==> src/rtl/vga_timing_gen_if.sv <==
// ---------------------------------------------------------------------------
// vga_timing_gen_if
//   Bundles the pixel-advance enable and every timing output of
//   vga_timing_gen into one interface.
//
//   Parameter
//     CNT_W        counter / coordinate width (must match the generator)
//
//   Signals
//     pix_en       pixel-advance enable (consumer -> generator)
//     h_sync       horizontal sync, level set by the generator's H_POL
//     v_sync       vertical sync, level set by the generator's V_POL
//     active       current pixel is inside the visible window
//     x, y         current horizontal / vertical position
//     line_start   one-cycle strobe when x has just become 0
//     frame_start  one-cycle strobe when x and y have just become 0
//     frame_cnt    16-bit completed-frame counter; present only when
//                  VGA_TIMING_FRAME_CNT_EN is defined
//
//   Modports
//     master       the timing generator (drives everything except pix_en)
//     slave        the consumer (drives pix_en, observes the timing)
//
//   Handshake: there is no valid/ready pair. pix_en acts as a qualifier:
//   a rising clk_25 edge with pix_en=1 advances the position by one pixel;
//   with pix_en=0 the position and the level outputs hold and the strobes
//   drop to 0.
// ---------------------------------------------------------------------------
interface vga_timing_gen_if #(
  parameter int CNT_W = 10
) ();

  logic             pix_en;
  logic             h_sync;
  logic             v_sync;
  logic             active;
  logic [CNT_W-1:0] x;
  logic [CNT_W-1:0] y;
  logic             line_start;
  logic             frame_start;
`ifdef VGA_TIMING_FRAME_CNT_EN
  logic [15:0]      frame_cnt;
`endif

  modport master (
    input  pix_en,
    output h_sync, v_sync, active, x, y, line_start, frame_start
`ifdef VGA_TIMING_FRAME_CNT_EN
    , output frame_cnt
`endif
  );

  modport slave (
    output pix_en,
    input  h_sync, v_sync, active, x, y, line_start, frame_start
`ifdef VGA_TIMING_FRAME_CNT_EN
    , input frame_cnt
`endif
  );

endinterface

==> src/rtl/vga_timing_gen.sv <==
// ---------------------------------------------------------------------------
// vga_timing_gen
//   Raster timing generator. It walks a pixel position (x, y) through
//   H_TOTAL x V_TOTAL positions and produces registered sync, visible-area
//   and start-of-line / start-of-frame strobes aligned with that position.
//
//   Ports
//     clk_25     pixel clock, all logic on the rising edge
//     reset_n    synchronous active-low reset
//     vga        vga_timing_gen_if.master: pix_en in; h_sync, v_sync,
//                active, x, y, line_start, frame_start (and frame_cnt) out
//
//   Optional feature
//     VGA_TIMING_FRAME_CNT_EN  when defined, adds a 16-bit frame_cnt output
//                              that increments each time y wraps to 0.
//
//   Line layout (frames use the same order in lines):
//     active | front porch | sync | back porch
//
//   Every output is a register loaded from the *next* position, so in any
//   cycle all outputs describe the x/y shown in that same cycle.
// ---------------------------------------------------------------------------
module vga_timing_gen #(
  parameter int H_ACTIVE = 640,
  parameter int H_FP     = 16,
  parameter int H_SYNC   = 96,
  parameter int H_BP     = 48,
  parameter int V_ACTIVE = 480,
  parameter int V_FP     = 10,
  parameter int V_SYNC   = 2,
  parameter int V_BP     = 33,
  parameter bit H_POL    = 1'b0,
  parameter bit V_POL    = 1'b0,
  parameter int CNT_W    = 10
) (
  input  logic             clk_25,
  input  logic             reset_n,
  vga_timing_gen_if.master vga
);

  localparam int H_TOTAL = H_ACTIVE + H_FP + H_SYNC + H_BP;
  localparam int V_TOTAL = V_ACTIVE + V_FP + V_SYNC + V_BP;

  // Refuse to build a generator whose counters cannot hold a full line or
  // frame: the wrap compare would never match and the raster would run away.
  generate
    if (H_TOTAL > (2 ** CNT_W)) begin : g_h_total_chk
      $error("vga_timing_gen: H_TOTAL does not fit in CNT_W bits");
    end
    if (V_TOTAL > (2 ** CNT_W)) begin : g_v_total_chk
      $error("vga_timing_gen: V_TOTAL does not fit in CNT_W bits");
    end
  endgenerate

  localparam logic [CNT_W-1:0] H_LAST       = CNT_W'(H_TOTAL - 1);
  localparam logic [CNT_W-1:0] V_LAST       = CNT_W'(V_TOTAL - 1);
  localparam logic [CNT_W-1:0] H_VIS_END    = CNT_W'(H_ACTIVE);
  localparam logic [CNT_W-1:0] V_VIS_END    = CNT_W'(V_ACTIVE);
  localparam logic [CNT_W-1:0] H_SYNC_FIRST = CNT_W'(H_ACTIVE + H_FP);
  localparam logic [CNT_W-1:0] H_SYNC_LAST  = CNT_W'(H_ACTIVE + H_FP + H_SYNC - 1);
  localparam logic [CNT_W-1:0] V_SYNC_FIRST = CNT_W'(V_ACTIVE + V_FP);
  localparam logic [CNT_W-1:0] V_SYNC_LAST  = CNT_W'(V_ACTIVE + V_FP + V_SYNC - 1);

  // Registered state
  logic [CNT_W-1:0] x_q;
  logic [CNT_W-1:0] y_q;
  logic             h_sync_q;
  logic             v_sync_q;
  logic             active_q;
  logic             line_start_q;
  logic             frame_start_q;

  // Next position and its decode
  logic             h_wrap;
  logic             v_wrap;
  logic [CNT_W-1:0] x_nxt;
  logic [CNT_W-1:0] y_nxt;
  logic             h_in_sync_nxt;
  logic             v_in_sync_nxt;
  logic             active_nxt;

  always_comb begin
    h_wrap = (x_q == H_LAST);
    v_wrap = (y_q == V_LAST);
    x_nxt  = h_wrap ? '0 : x_q + CNT_W'(1);
    y_nxt  = y_q;
    // y moves only on the pixel where x wraps back to 0.
    if (h_wrap) begin
      y_nxt = v_wrap ? '0 : y_q + CNT_W'(1);
    end
    h_in_sync_nxt = (x_nxt >= H_SYNC_FIRST) && (x_nxt <= H_SYNC_LAST);
    v_in_sync_nxt = (y_nxt >= V_SYNC_FIRST) && (y_nxt <= V_SYNC_LAST);
    active_nxt    = (x_nxt < H_VIS_END) && (y_nxt < V_VIS_END);
  end

  // Reset forces position (0,0) directly, which cuts any sync pulse in
  // progress at the reset edge rather than letting it finish.
  always_ff @(posedge clk_25) begin
    if (!reset_n) begin
      x_q           <= '0;
      y_q           <= '0;
      h_sync_q      <= ~H_POL;
      v_sync_q      <= ~V_POL;
      active_q      <= 1'b1;
      line_start_q  <= 1'b1;
      frame_start_q <= 1'b1;
    end else if (vga.pix_en) begin
      x_q           <= x_nxt;
      y_q           <= y_nxt;
      h_sync_q      <= h_in_sync_nxt ? H_POL : ~H_POL;
      v_sync_q      <= v_in_sync_nxt ? V_POL : ~V_POL;
      active_q      <= active_nxt;
      line_start_q  <= (x_nxt == '0);
      frame_start_q <= (x_nxt == '0) && (y_nxt == '0);
    end else begin
      // Position and levels hold; strobes must not repeat while stalled.
      line_start_q  <= 1'b0;
      frame_start_q <= 1'b0;
    end
  end

  assign vga.x           = x_q;
  assign vga.y           = y_q;
  assign vga.h_sync      = h_sync_q;
  assign vga.v_sync      = v_sync_q;
  assign vga.active      = active_q;
  assign vga.line_start  = line_start_q;
  assign vga.frame_start = frame_start_q;

`ifdef VGA_TIMING_FRAME_CNT_EN
  logic [15:0] frame_cnt_q;

  // Counts completed frames: the advance that takes (H_LAST, V_LAST) to
  // (0, 0). Wraps naturally at 16 bits.
  always_ff @(posedge clk_25) begin
    if (!reset_n) begin
      frame_cnt_q <= '0;
    end else if (vga.pix_en && h_wrap && v_wrap) begin
      frame_cnt_q <= frame_cnt_q + 16'd1;
    end
  end

  assign vga.frame_cnt = frame_cnt_q;
`endif

endmodule

==> src/flat_wrapper.sv <==
// flat-port wrapper written by rule: the top's interface ports become plain ports
module vga_timing_gen_flat 
#(
  parameter int H_ACTIVE = 640,
  parameter int H_FP     = 16,
  parameter int H_SYNC   = 96,
  parameter int H_BP     = 48,
  parameter int V_ACTIVE = 480,
  parameter int V_FP     = 10,
  parameter int V_SYNC   = 2,
  parameter int V_BP     = 33,
  parameter bit H_POL    = 1'b0,
  parameter bit V_POL    = 1'b0,
  parameter int CNT_W    = 10
)
  (clk_25, reset_n, vga_pix_en, vga_h_sync, vga_v_sync, vga_active, vga_x, vga_y, vga_line_start, vga_frame_start);
  vga_timing_gen_if #(.CNT_W(CNT_W)) vga_i ();
  input  logic clk_25;
  input  logic reset_n;
  input wire logic [$bits(vga_i.pix_en)-1:0] vga_pix_en;
  output wire logic [$bits(vga_i.h_sync)-1:0] vga_h_sync;
  output wire logic [$bits(vga_i.v_sync)-1:0] vga_v_sync;
  output wire logic [$bits(vga_i.active)-1:0] vga_active;
  output wire logic [$bits(vga_i.x)-1:0] vga_x;
  output wire logic [$bits(vga_i.y)-1:0] vga_y;
  output wire logic [$bits(vga_i.line_start)-1:0] vga_line_start;
  output wire logic [$bits(vga_i.frame_start)-1:0] vga_frame_start;
  assign vga_i.pix_en = vga_pix_en;
  assign vga_h_sync = vga_i.h_sync;
  assign vga_v_sync = vga_i.v_sync;
  assign vga_active = vga_i.active;
  assign vga_x = vga_i.x;
  assign vga_y = vga_i.y;
  assign vga_line_start = vga_i.line_start;
  assign vga_frame_start = vga_i.frame_start;
  vga_timing_gen #(.H_ACTIVE(H_ACTIVE), .H_FP(H_FP), .H_SYNC(H_SYNC), .H_BP(H_BP), .V_ACTIVE(V_ACTIVE), .V_FP(V_FP), .V_SYNC(V_SYNC), .V_BP(V_BP), .H_POL(H_POL), .V_POL(V_POL), .CNT_W(CNT_W)) u_core (.clk_25(clk_25), .reset_n(reset_n), .vga(vga_i));
endmodule
==> config.mk <==
export PLATFORM = asap7
export DESIGN_NAME = vga_timing_gen_flat
export DESIGN_NICKNAME = d
export VERILOG_FILES = /design/src/rtl/vga_timing_gen_if.sv /design/src/rtl/vga_timing_gen.sv /design/src/flat_wrapper.sv
export SDC_FILE = /design/constraint.sdc
export NUM_CORES = 1
export LEC_CHECK = 0
export BUFFER_PORTS_ARGS = -buffer_cell BUFx2_ASAP7_75t_R
export CAP_MARGIN = 15
export CELL_PAD_IN_SITES_DETAIL_PLACEMENT = 1
export CELL_PAD_IN_SITES_GLOBAL_PLACEMENT = 2
export CORE_MARGIN = 1
export CORE_UTILIZATION = 32
export CORNER = TC
export DETAILED_ROUTE_END_ITERATION = 10
export GPL_TIMING_DRIVEN = 0
export PLACE_DENSITY_LB_ADDON = 0.05
export SKIP_LAST_GASP = 1
export SLEW_MARGIN = 5
export SYNTH_ARGS = -nofsm -noshare
export SYNTH_HDL_FRONTEND = slang
export SYNTH_SLANG_ARGS = --single-unit
==> constraint.sdc <==
# times in ps, capacitances in fF
create_clock -name clk_25 -period 280 [get_ports clk_25]
set_input_delay 42 -clock clk_25 [delete_from_list [all_inputs] [get_ports clk_25]]
set_output_delay 42 -clock clk_25 [all_outputs]
set_load 10 [all_outputs]
# Word-level counts from Yosys, hierarchy flattened
# Index checks and enable logic that the tools add are counted.
dict set report totals {
  register_bits 25
}
dict set report classes {
  reduce_logical 6
  n_eq_ne 2
  n_mux 7
  order_cmp 6
  n_addsub 2
}
# cell count
set op_table {}
lappend op_table {{10-bit two-way mux} 3}
lappend op_table {{10-bit by 1-bit adder with 10-bit output (second input constant)} 2}
lappend op_table {{10-bit equality test (second input constant)} 2}
lappend op_table {{10-bit zero test} 2}
lappend op_table {{10-bit >= comparator (second input constant)} 1}
lappend op_table {{10-bit by 9-bit >= comparator with 1-bit output (second input constant)} 1}
lappend op_table {{10-bit less-or-equal comparator (second input constant)} 1}
lappend op_table {{10-bit by 9-bit less-or-equal comparator with 1-bit output (second input constant)} 1}
lappend op_table {{10-bit < comparator (second input constant)} 1}
lappend op_table {{10-bit by 9-bit < comparator with 1-bit output (second input constant)} 1}
lappend op_table {{1-bit logical AND} 4}
lappend op_table {{1-bit two-way mux} 4}

# Longest topological paths before layout
# Gate-level depths: netlist (run 1).
dict set report depth {
  ltp_word 6
  ltp_mapped 8
  mapped_depth_nobuf 6
}

# Worst setup path before layout (run 1)
# OpenSTA, ideal clock, no wires.
dict set report synth_path {
  kind {register to register}
  start {register u_core.y_q[2] (netlist: u_core.vga.y[2])}
  end {register u_core.active_q (netlist: u_core.vga.active)}
  t_arrival_ps 309.8
  setup_time_ps 6.7
  synth_period_minus_slack_ps 316.4
  path_stages_with_launch 9
  n_path_buf 2
  required_ps 273.3
  path_slack_ps -36.4
  path_cell_list {DFFHQNx1 -> BUFx6f -> OR4x1 -> OR4x1 -> BUFx6f -> XNOR2x1 -> OR5x1 -> AND3x1 -> AO221x2}
}
dict set report synth_via {
  elab_chain_len 5
}
# item line
set synth_lines {}
lappend synth_lines {{start: declaration} vga_timing_gen.sv:66} ;# logic [CNT_W-1:0] y_q;
lappend synth_lines {{start signal: assignment} vga_timing_gen.sv:109} ;# y_q <= y_nxt;
lappend synth_lines {{10-bit by 1-bit adder with 10-bit output or 10-bit equality test (tied branches)} {vga_timing_gen.sv:89, vga_timing_gen.sv:84}}
lappend synth_lines {{10-bit two-way mux} vga_timing_gen.sv:89} ;# y_nxt = v_wrap ? '0 : y_q + CNT_W'(1);
lappend synth_lines {{10-bit two-way mux *} vga_timing_gen.sv:88} ;# if (h_wrap) begin
lappend synth_lines {{10-bit by 9-bit < comparator with 1-bit output *} vga_timing_gen.sv:93} ;# active_nxt = (x_nxt < H_VIS_END) && (y_nxt < V_VIS_END);
lappend synth_lines {{1-bit logical AND *} vga_timing_gen.sv:93}
lappend synth_lines {{end signal: assignment} vga_timing_gen.sv:112} ;# active_q <= active_nxt;
lappend synth_lines {{end: declaration} vga_timing_gen.sv:69} ;# logic active_q;
# Every way passes the cells marked *; elsewhere a longest branch is shown, timed or not.
# A chain may end at the register's enable or synchronous reset.

# Worst setup path after layout (run 1)
dict set report layout_path {
  start {register u_core.x_q[2] (netlist: u_core.vga.x[2])}
  end {register u_core.active_q (netlist: u_core.vga.active)}
}
dict set report layout_via {
  elab_chain_len 4
}
# item line
set layout_lines {}
lappend layout_lines {{start: declaration} vga_timing_gen.sv:65} ;# logic [CNT_W-1:0] x_q;
lappend layout_lines {{start signal: assignment} vga_timing_gen.sv:108} ;# x_q <= x_nxt;
lappend layout_lines {{10-bit by 1-bit adder with 10-bit output or 10-bit equality test (tied branches)} {vga_timing_gen.sv:85, vga_timing_gen.sv:83}}
lappend layout_lines {{10-bit two-way mux, on equally long branches} {vga_timing_gen.sv:85, vga_timing_gen.sv:88}}
lappend layout_lines {{10-bit < comparator or 10-bit by 9-bit < comparator with 1-bit output (tied branches)} vga_timing_gen.sv:93}
lappend layout_lines {{1-bit logical AND *} vga_timing_gen.sv:93}
# Marked as above.

==> results.toml, run 1 <==
[logic_synthesis]
synth_warnings = 1
syn_nets = 186
synth_area_um2 = 22.4
ys_ff_latch = 25
synth_compound_area_share_pct = 15.2
ys_seq_area_share_pct = 32.5
synthSimpleGateAreaFrac_pct = 35.3
synth_cell_types = 29
syn_area_per_cell_um2 = 0.123
synthCells = 183
yosys.area_share.adder_pct = 0
synth-xor-area-share_pct = 6.50
synth_comb_area_leader = "simple AND/OR/NAND/NOR gates"

[worst_setup_path]
worstPathRequired_ps = 337
crit_fanout = 4
r2r-start = "u_core.vga.x[2]$_SDFFE_PN0P_"
reg2regPathDepth = 7
setup.worst_path.class = "flip-flop to flip-flop"
rrSetupSlack_ps = -20
arrival_ps = 357
worstSetupStartpointType = "flip-flop"
regToRegEndpoint = "u_core.vga.active$_SDFFE_PN1P_"
cp-end-kind = "flip-flop"

[floorplan]
die_x_um = 10.4
die-area_um2 = 108
fp-row-count = 30
io_pins = 28
die_y_um = 10.4
initial_core_util_pct = 33.3
fp.coreArea_um2 = 67.4

[pwr]
fin_total_pwr_uw = 192
power_density_mw_per_mm2 = 6670
power_leakage_uw = 0.0312
max-vdd-ir-drop_mv = 1.57

[grt]
grt_pass1_vias = 1737
grt_pass1_wl_um = 832
grt_remaining_overflow = 0
m3_usage_pct = 11.7
grt_max_degree = 14
grt_use_m2_pct = 14.1
grt_usage_pct = 5.92
grt_use_m4_pct = 1.56
grt_busiest_layer = "M2"

[final_layout]
fill_cells = 472
utilization_pct = 42.7
final_common_cell = "BUFx2"
mostFrequentLayoutCells = "BUFx2 (36), INVx1 (27), DFFHQNx1 (23), BUFx3 (22), AND3x1 (15)"
area_growth_pct = 28.3
num_antenna_cells = 0
drive_gt1_share_pct = 47.5
nets = 242
fin_cells = 298

[timing]
skew_ps = 4.39
fin_ws_ps = -20.0
fmax_mhz = 3330
holdWs_ps = 17.0
finalHoldViolCount = 0
relSlewSlack_pct = 82.3
final.period_utilization_pct = 107
fin_crit_ps = 300
setup_violations = 7
final_max_slew_viol_count = 0
tightest_slew_ps = 56.6
rsz0062_at_grt = "true"

[drt]
drc = 0
m2_length_um = 238
postRouteAntennaNets = 0
wl_m4_um = 23
viasPerCell = 5.97
routed_wl_um = 511
vias = 1780
wire_per_inst_um = 1.71
drt_pre_antenna_iters = 2
wl_m3_um = 240
drt_iter0_drc = 38

[status]
violations = "setup timing"
run_status = "finished, violations left"

[worst_hold_path]
holdCritPathClass = "primary input to flip-flop"
min_from = "reset_n"
hold_depth = 3
whs_endpoint = "u_core.vga.y[0]$_SDFFE_PN0P_"

[placed_design]
gp_congestion = 0.499
hpwl_um = 369
numPlacedInstances = 270
numPortBuffers = 27
place_ws_ps = -46.1

[clocking]
cts_tree = "done"
cts-hold-fix-buffers = 0
htree_levels = 1
clk_latency_ps = 52
clockBufferDepth = 2
cts_buffers = 3
path_clk_slew_ps = 48
clkSinkCount = 25
cts-root-buf = "BUFx2"

[flow_run]
drv_cap = 0
==> timing repair <==
item                                    in CTS  in global routing
pin swaps                                   13                 12
endpoints found under the setup margin       8                 11
resized for setup                            4                  0
setup buffers                               19                  6
==> metal layers <==
layer	up-vias	share of wire [%]
M1	727	-
M2	985	47
M3	57	47
M4	11	4.5
M5	0	1.6
M6	0	0
M7	-	0
==> where the power goes <==
group / switching [µW] / internal, µW / total [µW]
Sequential: 2.54 / 107 / 110
Combinational: 20.6 / 11.8 / 32.4
Clock: 34.7 / 14.7 / 49.4
==> area by class of cell <==
| class | instances | area, µm² | area share [%] |
|---|---|---|---|
| Sequential cell | 25 | 7.32 | 25.4 |
| Multi-Input combinational cell | 120 | 12.9 | 44.7 |
| Timing Repair Buffer | 51 | 4.18 | 14.5 |
| Clock buffer | 4 | 0.292 | 1.01 |
| Buffer | 10 | 1.12 | 3.90 |
| Tap cell | 60 | 1.75 | 6.08 |
| Inverter | 28 | 1.24 | 4.31 |
==> metrics by stage <==
step | instance area [µm²] | setup TNS, ps
2_1_floorplan | 22.4 | -74.5
3_3_place_gp | 26.2 | -199
3_5_place_dp | 26.2 | -195
4_1_cts | 28.3 | -82.2
5_1_grt | 28.8 | -169
6_report | 28.8 | -95.5
==> cells by family (layout without fill, tap and decap cells) <==
logic type | Yosys count | in the layout
flip-flops | 25 | 25
AND/OR/NAND/NOR | 81 | 81
buffers and inverters | 38 | 93
XOR/XNOR | 9 | 9
AO/OA/AOI/OAI | 30 | 30
==> cells in the mapped netlist, drive strengths merged <==
cell type | instances | area, µm²
INV | 28 | 1.22
OR2 | 8 | 0.700
AO211 | 1 | 0.233
NAND3 | 1 | 0.292
NAND2 | 8 | 0.700
OR5 | 5 | 0.583
AOI211 | 1 | 0.175
OAI21 | 3 | 0.350
NOR3 | 3 | 0.481
XNOR2 | 9 | 1.46
OR3 | 7 | 0.612
OR4 | 8 | 0.846
AND2 | 10 | 0.875
BUF | 10 | 1.12
AOI21 | 4 | 0.467
OA21 | 9 | 0.919
AND4 | 2 | 0.204
NOR2 | 11 | 0.962
AO221 | 1 | 0.160
DFFHQN | 25 | 7.29
OA211 | 4 | 0.467
AO32 | 1 | 0.117
AND5 | 3 | 0.350
AO21 | 6 | 0.525
AND3 | 15 | 1.31
==> worst max-delay path by stage <==
stage                                  from                              to  cells past startpoint
6_report       u_core.vga.x[2]$_SDFFE_PN0P_  u_core.vga.active$_SDFFE_PN1P_                      7
3_3_place_gp   u_core.vga.y[1]$_SDFFE_PN0P_  u_core.vga.active$_SDFFE_PN1P_                      7
3_5_place_dp   u_core.vga.y[1]$_SDFFE_PN0P_  u_core.vga.active$_SDFFE_PN1P_                      7
2_1_floorplan  u_core.vga.y[3]$_SDFFE_PN0P_  u_core.vga.active$_SDFFE_PN1P_                      7
4_1_cts        u_core.vga.y[2]$_SDFFE_PN0P_  u_core.vga.active$_SDFFE_PN1P_                      8
5_1_grt        u_core.vga.x[1]$_SDFFE_PN0P_  u_core.vga.active$_SDFFE_PN1P_                      7
==> flip-flops by register name, indices dropped and copies added (netlist names) <==
register / flops
u_core.vga.line_start: 1
u_core.vga.active: 1
u_core.vga.x: 10
u_core.vga.h_sync: 1
u_core.vga.v_sync: 1
u_core.vga.y: 10
u_core.vga.frame_start: 1
==> critical path, stage by stage, from the launching register on <==
cell	delay, ps
DFFHQNx1	65
OR4x2	52
OR4x1	43
BUFx6f	22
XNOR2x1	22
OR5x1	49
AND3x1	20
AO221x2	32
Note: power is estimated with default switching activity, not from simulation.
==> run 2: changes to the inputs <==
--- a/config.mk
+++ b/config.mk
@@ -5,12 +5,13 @@
 export SDC_FILE = /design/constraint.sdc
 export NUM_CORES = 1
 export LEC_CHECK = 0
+export ABC_AREA = 1
 export BUFFER_PORTS_ARGS = -buffer_cell BUFx2_ASAP7_75t_R
 export CAP_MARGIN = 15
 export CELL_PAD_IN_SITES_DETAIL_PLACEMENT = 1
 export CELL_PAD_IN_SITES_GLOBAL_PLACEMENT = 2
-export CORE_MARGIN = 1
-export CORE_UTILIZATION = 32
+export CORE_MARGIN = 1.2
+export CORE_UTILIZATION = 33
 export CORNER = TC
 export DETAILED_ROUTE_END_ITERATION = 10
 export GPL_TIMING_DRIVEN = 0
==> run 2 against run 1 <==
Compared with the run above: the flow still finishes with violations (setup timing); first-iteration DRC count decreased by 71%; sequential power increased by 5%; via count increased by 16%; clock power increased by 22%; power increased by 39%; critical path type unchanged.
==> results.toml, run 2 <==
[status]
run_status = "finished, violations left"
violations = "setup timing"

[final_layout]
num_antenna_cells = 0
area_growth_pct = 28.6
regArea_um2 = 7.30
mostFrequentLayoutCells = "BUFx2 (38), NAND2x1 (32), BUFx3 (29), INVx1 (26), DFFHQNx1 (24)"
drive_gt1_share_pct = 44.2
nets = 298
multi_input_area_um2 = 18.5
fill_cells = 581
utilization_pct = 43.8
fin_cells = 360
final_common_cell = "BUFx2"

[drt]
viasPerCell = 5.71
routed_wl_um = 640
wire_per_inst_um = 1.78
drt_iter0_drc = 11
vias = 2057
drt_pre_antenna_iters = 4
postRouteAntennaNets = 0
drc = 0

[logic_synthesis]
ys_ff_latch = 25
synthCells = 232
syn_nets = 235
synth_cell_types = 27
synth_common_cells = "NAND2x1 (37), INVx1 (27), NOR2x1 (26)"
yosysTopAreaCellShare_pct = 26.5
ys.flop_type = "DFFHQNx1"
syn_area_per_cell_um2 = 0.119
synth_area_leaders = "DFFHQNx1 (26%), NAND2x1 (12%), NOR2x1 (8.3%)"
synth_area_um2 = 27.5
synth_warnings = 1
synthArstFlopShare_pct = 0
synthMostInstantiatedCell = "NAND2x1"
ys_seq_area_share_pct = 26.5
synth_largest_area_cell = "DFFHQNx1"

[floorplan]
fp.coreArea_um2 = 80.8
fp-row-count = 33
initial_core_util_pct = 34.1
die-area_um2 = 133
io_pins = 28
die_y_um = 11.5
die_x_um = 11.5

[clocking]
clk_latency_ps = 52
clkSinkCount = 25
htree_levels = 1
cts-root-buf = "BUFx2"
cts-hold-fix-buffers = 0
path_clk_slew_ps = 47
cts_tree = "done"
clockBufferDepth = 2
cts_buffers = 3

[timing]
finalHoldViolCount = 0
rsz0062_at_grt = "true"
final.period_utilization_pct = 104
fmax_mhz = 3440
final_max_slew_viol_count = 0
tightest_slew_ps = 74.4
relSlewSlack_pct = 76.7
setup_violations = 5
fin_crit_ps = 290
fin_ws_ps = -10.5
skew_ps = 5.48

[pwr]
power_leakage_uw = 0.0325
power_density_mw_per_mm2 = 7530
max-vdd-ir-drop_mv = 2.00

[placed_design]
hpwl_um = 484
numPortBuffers = 25
gp_congestion = 0.552
numPlacedInstances = 323

[flow_run]
drv_cap = 0

[grt]
grt_usage_pct = 6.03
grt_pass1_wl_mm = 1.03
grt_remaining_overflow = 0
grt_max_degree = 15
grt_pass1_vias = 2146

[worst_setup_path]
cp-end-kind = "flip-flop"
arrival_ps = 332
worstSetupStartpointType = "flip-flop"
worstPathRequired_ps = 321
setup.worst_path.class = "flip-flop to flip-flop"
crit_fanout = 7

[worst_hold_path]
holdCritPathClass = "primary input to flip-flop"
-- run 2: logic make-up (layout without fill, tap and decap cells) --
group | Yosys count | after routing | synth area share, %
and+or+nand+nor | 92 | 92 | 33.9
AOI/OAI and AO/OA | 63 | 63 | 25.5
buffers and inverters | 42 | 104 | 8.32
DFF | 25 | 25 | 26.5
xor gates and xnor gates | 10 | 10 | 5.83
-- run 2: power by group --
| part | internal [µW] | leakage (µW) | switching [µW] |
|---|---|---|---|
| logic | 32.1 | 0.0263 | 58.7 |
| clock network | 26.1 | 0.000512 | 34.2 |
| registers | 111 | 0.00567 | 4.69 |
| total | 169 | 0.0325 | 97.6 |
-- run 2: critical path, cell delays in order, from the launching register on --
cell	delay, ps
DFFHQNx1	69
INVx3	15
NAND2x2	17
NOR3x2	21
NAND2x2	32
NOR2x1	21
XOR2x2	39
NOR2x1	12
NAND2x1	17
NOR2x1	18
OAI21x1	14
-- run 2: final cells by class --
class	instances	share of cell area, %
inverter	31	4.12
multi-input combinational	165	52.2
tap	66	5.44
clock buffer	4	1.19
sequential	25	20.6
timing repair buffer	58	14.0
buffer	11	2.47
-- run 2: metrics by stage --
stage               hold slack [ps]  total power (µW)  setup WS [ps]  setup TNS [ps]  cell area [µm²]
floorplan                      64.8               192          -37.8            -126             27.8
global placement               67.5               205          -66.8            -481             31.6
detailed placement             67.9               205          -65.8            -477             31.6
CTS                            21.6               267          -14.9           -52.8             34.6
global route                   22.0               276          -26.9            -124             35.4
finish                         23.2               266          -10.5           -29.2             35.4
-- run 2: worst paths after layout --
| kind | start | end | slack [ps] | cells after the start |
|---|---|---|---|---|
| worst max register to register | u_core.vga.x[8]$_SDFFE_PN0P_ | u_core.vga.v_sync$_SDFFE_PN1P_ | -10 | 10 |
| worst min register to register | u_core.vga.active$_SDFFE_PN1P_ | u_core.vga.active$_SDFFE_PN1P_ | 66 | 2 |
| worst max-delay path | u_core.vga.x[8]$_SDFFE_PN0P_ | u_core.vga.v_sync$_SDFFE_PN1P_ | -10 | 10 |
| worst min-delay path | vga_pix_en | u_core.vga.x[0]$_SDFFE_PN0P_ | 23 | 3 |
-- run 2: routing by layer --
metal	share of wire [%]	wire length, µm	track usage (%)
M7	0	0	0
M6	0	0	0
M5	3.8	24	2.15
M4	3.9	25	1.19
M3	51	327	13.1
M2	41	263	12.7
-- run 2: timing repair --
action                                  4_1_cts  5_1_grt
gates resized for setup                       5        3
setup buffers                                26        7
endpoints found under the setup margin       14        7
pin swaps                                     9        8
==> run 3: changes to the inputs <==
--- a/config.mk
+++ b/config.mk
@@ -15,7 +15,7 @@
 export CORNER = TC
 export DETAILED_ROUTE_END_ITERATION = 10
 export GPL_TIMING_DRIVEN = 0
-export PLACE_DENSITY_LB_ADDON = 0.05
+export PLACE_DENSITY = 0.83
 export SKIP_LAST_GASP = 1
 export SLEW_MARGIN = 5
 export SYNTH_ARGS = -nofsm -noshare
==> run 3 against run 2 <==
Compared with the run above: the run still ends with setup timing unresolved; routed wire length grew 0.31%; hold slack gained 0.72 ps; worst setup slack got worse by 0.14 ps; die area stayed put; utilization hardly changed; combinational power is 0.4% lower; critical path type unchanged.
==> results.toml, run 3 (synthesis gave the netlist of run 2 again) <==
[pwr]
clockPowerShare_pct = 23.0
internal-power_uw = 168
power_leakage_uw = 0.0321
seq_power_share_pct = 43.2
fin_total_pwr_uw = 268
power.switching_uw = 99.3
max-vdd-ir-drop_mv = 1.96
p_sw_share_pct = 37.1
power_density_mw_per_mm2 = 7560
p_comb_share_pct = 33.8

[placed_design]
numPlacedInstances = 323
hpwl_um = 460
gp_congestion = 0.581
dpl_cell_area_um2 = 31.6
numPortBuffers = 25

[floorplan]
die-area_um2 = 133
initial_core_util_pct = 34.1
die_x_um = 11.5
die_y_um = 11.5
io_pins = 28
fp.coreArea_um2 = 80.8
fp-row-count = 33

[worst_setup_path]
cpPeakStageDelay_ps = 69
setup.worst_path.class = "flip-flop to flip-flop"
critPathSlowestCell = "DFFHQNx1"
crit_fanout = 7
worstSetupStartpointType = "flip-flop"
arrival_ps = 330
cpMostUsedCell = "NOR2x1"
worstPathRequired_ps = 320
cp-end-kind = "flip-flop"
path_cells = "NOR2x2 -> NAND2x2 -> NOR2x2 -> NAND2x2 -> NOR2x1 -> XOR2x2 -> NOR2x1 -> NAND2x1 -> NOR2x1 -> OAI21x1"

[timing]
final_max_slew_viol_count = 0
setup_tns_ps = -23.0
relSlewSlack_pct = 77.3
rsz0062_at_grt = "true"
final.period_utilization_pct = 104
tightest_slew_ps = 72.5
fin_crit_ps = 291
finalHoldViolCount = 0
setup_violations = 4
skew_ps = 7.25
fin_ws_ps = -10.6
fmax_mhz = 3440

[clocking]
path_clk_slew_ps = 44
clkSinkCount = 25
htree_levels = 1
cts-root-buf = "BUFx2"
cts_buffers = 3
cts_tree = "done"
clockBufferDepth = 2
clk_latency_ps = 54

[final_layout]
regArea_um2 = 7.30
num_antenna_cells = 0
final_common_cell = "BUFx2"
utilization_pct = 43.8
drive_gt1_share_pct = 44.7
final_area_um2 = 35.4
nets = 299
mostFrequentLayoutCells = "BUFx2 (38), BUFx3 (33), NAND2x1 (31), INVx1 (26), DFFHQNx1 (24)"
area_growth_pct = 28.7
multi_input_area_um2 = 18.6
fill_cells = 559
fin_cells = 361

[drt]
drt_iter0_drc = 36
routed_wl_um = 642
viasPerCell = 5.82
m2_length_um = 276
drc = 0
vias = 2102
wl_m3_um = 322
wire_per_inst_um = 1.78
postRouteAntennaNets = 0
drt_pre_antenna_iters = 4
wl_m4_um = 27
highest_layer = "M5"

[flow_run]
drv_cap = 0

[grt]
grt_remaining_overflow = 0
grt_pass1_vias = 2123
grt_pass1_wl_mm = 1.03
grt_usage_pct = 5.97
grt_max_degree = 15

[status]
violations = "setup timing"
run_status = "finished, violations left"

[worst_hold_path]
holdCritPathClass = "primary input to flip-flop"
-- run 3: cell types whose count changed in the layout (fill, tap and decap cells not counted), sizes merged --
cell / delta
BUF: +1
-- run 3: routing by layer --
| metal | track usage [%] | vias up |
|---|---|---|
| M3 | 12.2 | 56 |
| M5 | 1.41 | 0 |
| M2 | 13.9 | 1163 |
| M4 | 1.34 | 15 |
| M1 | - | 868 |
| M7 | 0 | - |
| M6 | 0 | 0 |
-- run 3: timing repair --
item,4_1_cts,5_1_grt
setup buffers,23,11
hold buffers,0,0
pin swaps,13,10
endpoints found under the setup margin,14,8
resized for setup,3,5
endpoints found under the hold margin,0,0
-- run 3: final timing paths --
| kind | start | to | slack (ps) | cells past startpoint |
|---|---|---|---|---|
| worst max-delay path | u_core.vga.x[3]$_SDFFE_PN0P_ | u_core.vga.v_sync$_SDFFE_PN1P_ | -11 | 10 |
| worst min-delay path | vga_pix_en | u_core.vga.x[0]$_SDFFE_PN0P_ | 24 | 3 |
| worst max register to register | u_core.vga.x[3]$_SDFFE_PN0P_ | u_core.vga.v_sync$_SDFFE_PN1P_ | -11 | 10 |
| worst min register to register | u_core.vga.v_sync$_SDFFE_PN1P_ | u_core.vga.v_sync$_SDFFE_PN1P_ | 67 | 2 |
-- run 3: worst max-delay path: cells and delay by family (launching register included) --
family,cells,cell delay (ps)
xor gates and xnor gates,1,41
DFF,1,69
AOI/OAI and AO/OA,1,13
and+or+nand+nor,8,153
-- run 3: power by group through the flow --
stage | logic, µW | clock network, µW | registers (µW)
after floorplan | 70.9 | 0 | 121
after global placement | 82.7 | 0 | 122
after detailed placement | 83.0 | 0 | 122
after CTS | 89.0 | 62.2 | 116
after global routing | 94.4 | 65.5 | 116
final | 90.5 | 61.6 | 116
-- run 3: area by class of cell --
type                            count  share of cell area, %
Multi-Input combinational cell    165                   52.5
Sequential cell                    25                   20.6
Timing Repair Buffer               59                   13.6
Tap cell                           66                   5.43
Inverter                           31                   4.12
Buffer                             11                   2.47
Clock buffer                        4                   1.19
-- run 3: per-stage QoR --
| step | hold WS [ps] | setup WS, ps |
|---|---|---|
| floorplan | 64.8 | -37.8 |
| global placement | 67.4 | -61.4 |
| detailed placement | 68.4 | -61.6 |
| CTS | 23.0 | -13.9 |
| global route | 24.1 | -22.2 |
| finish | 24.0 | -10.6 |
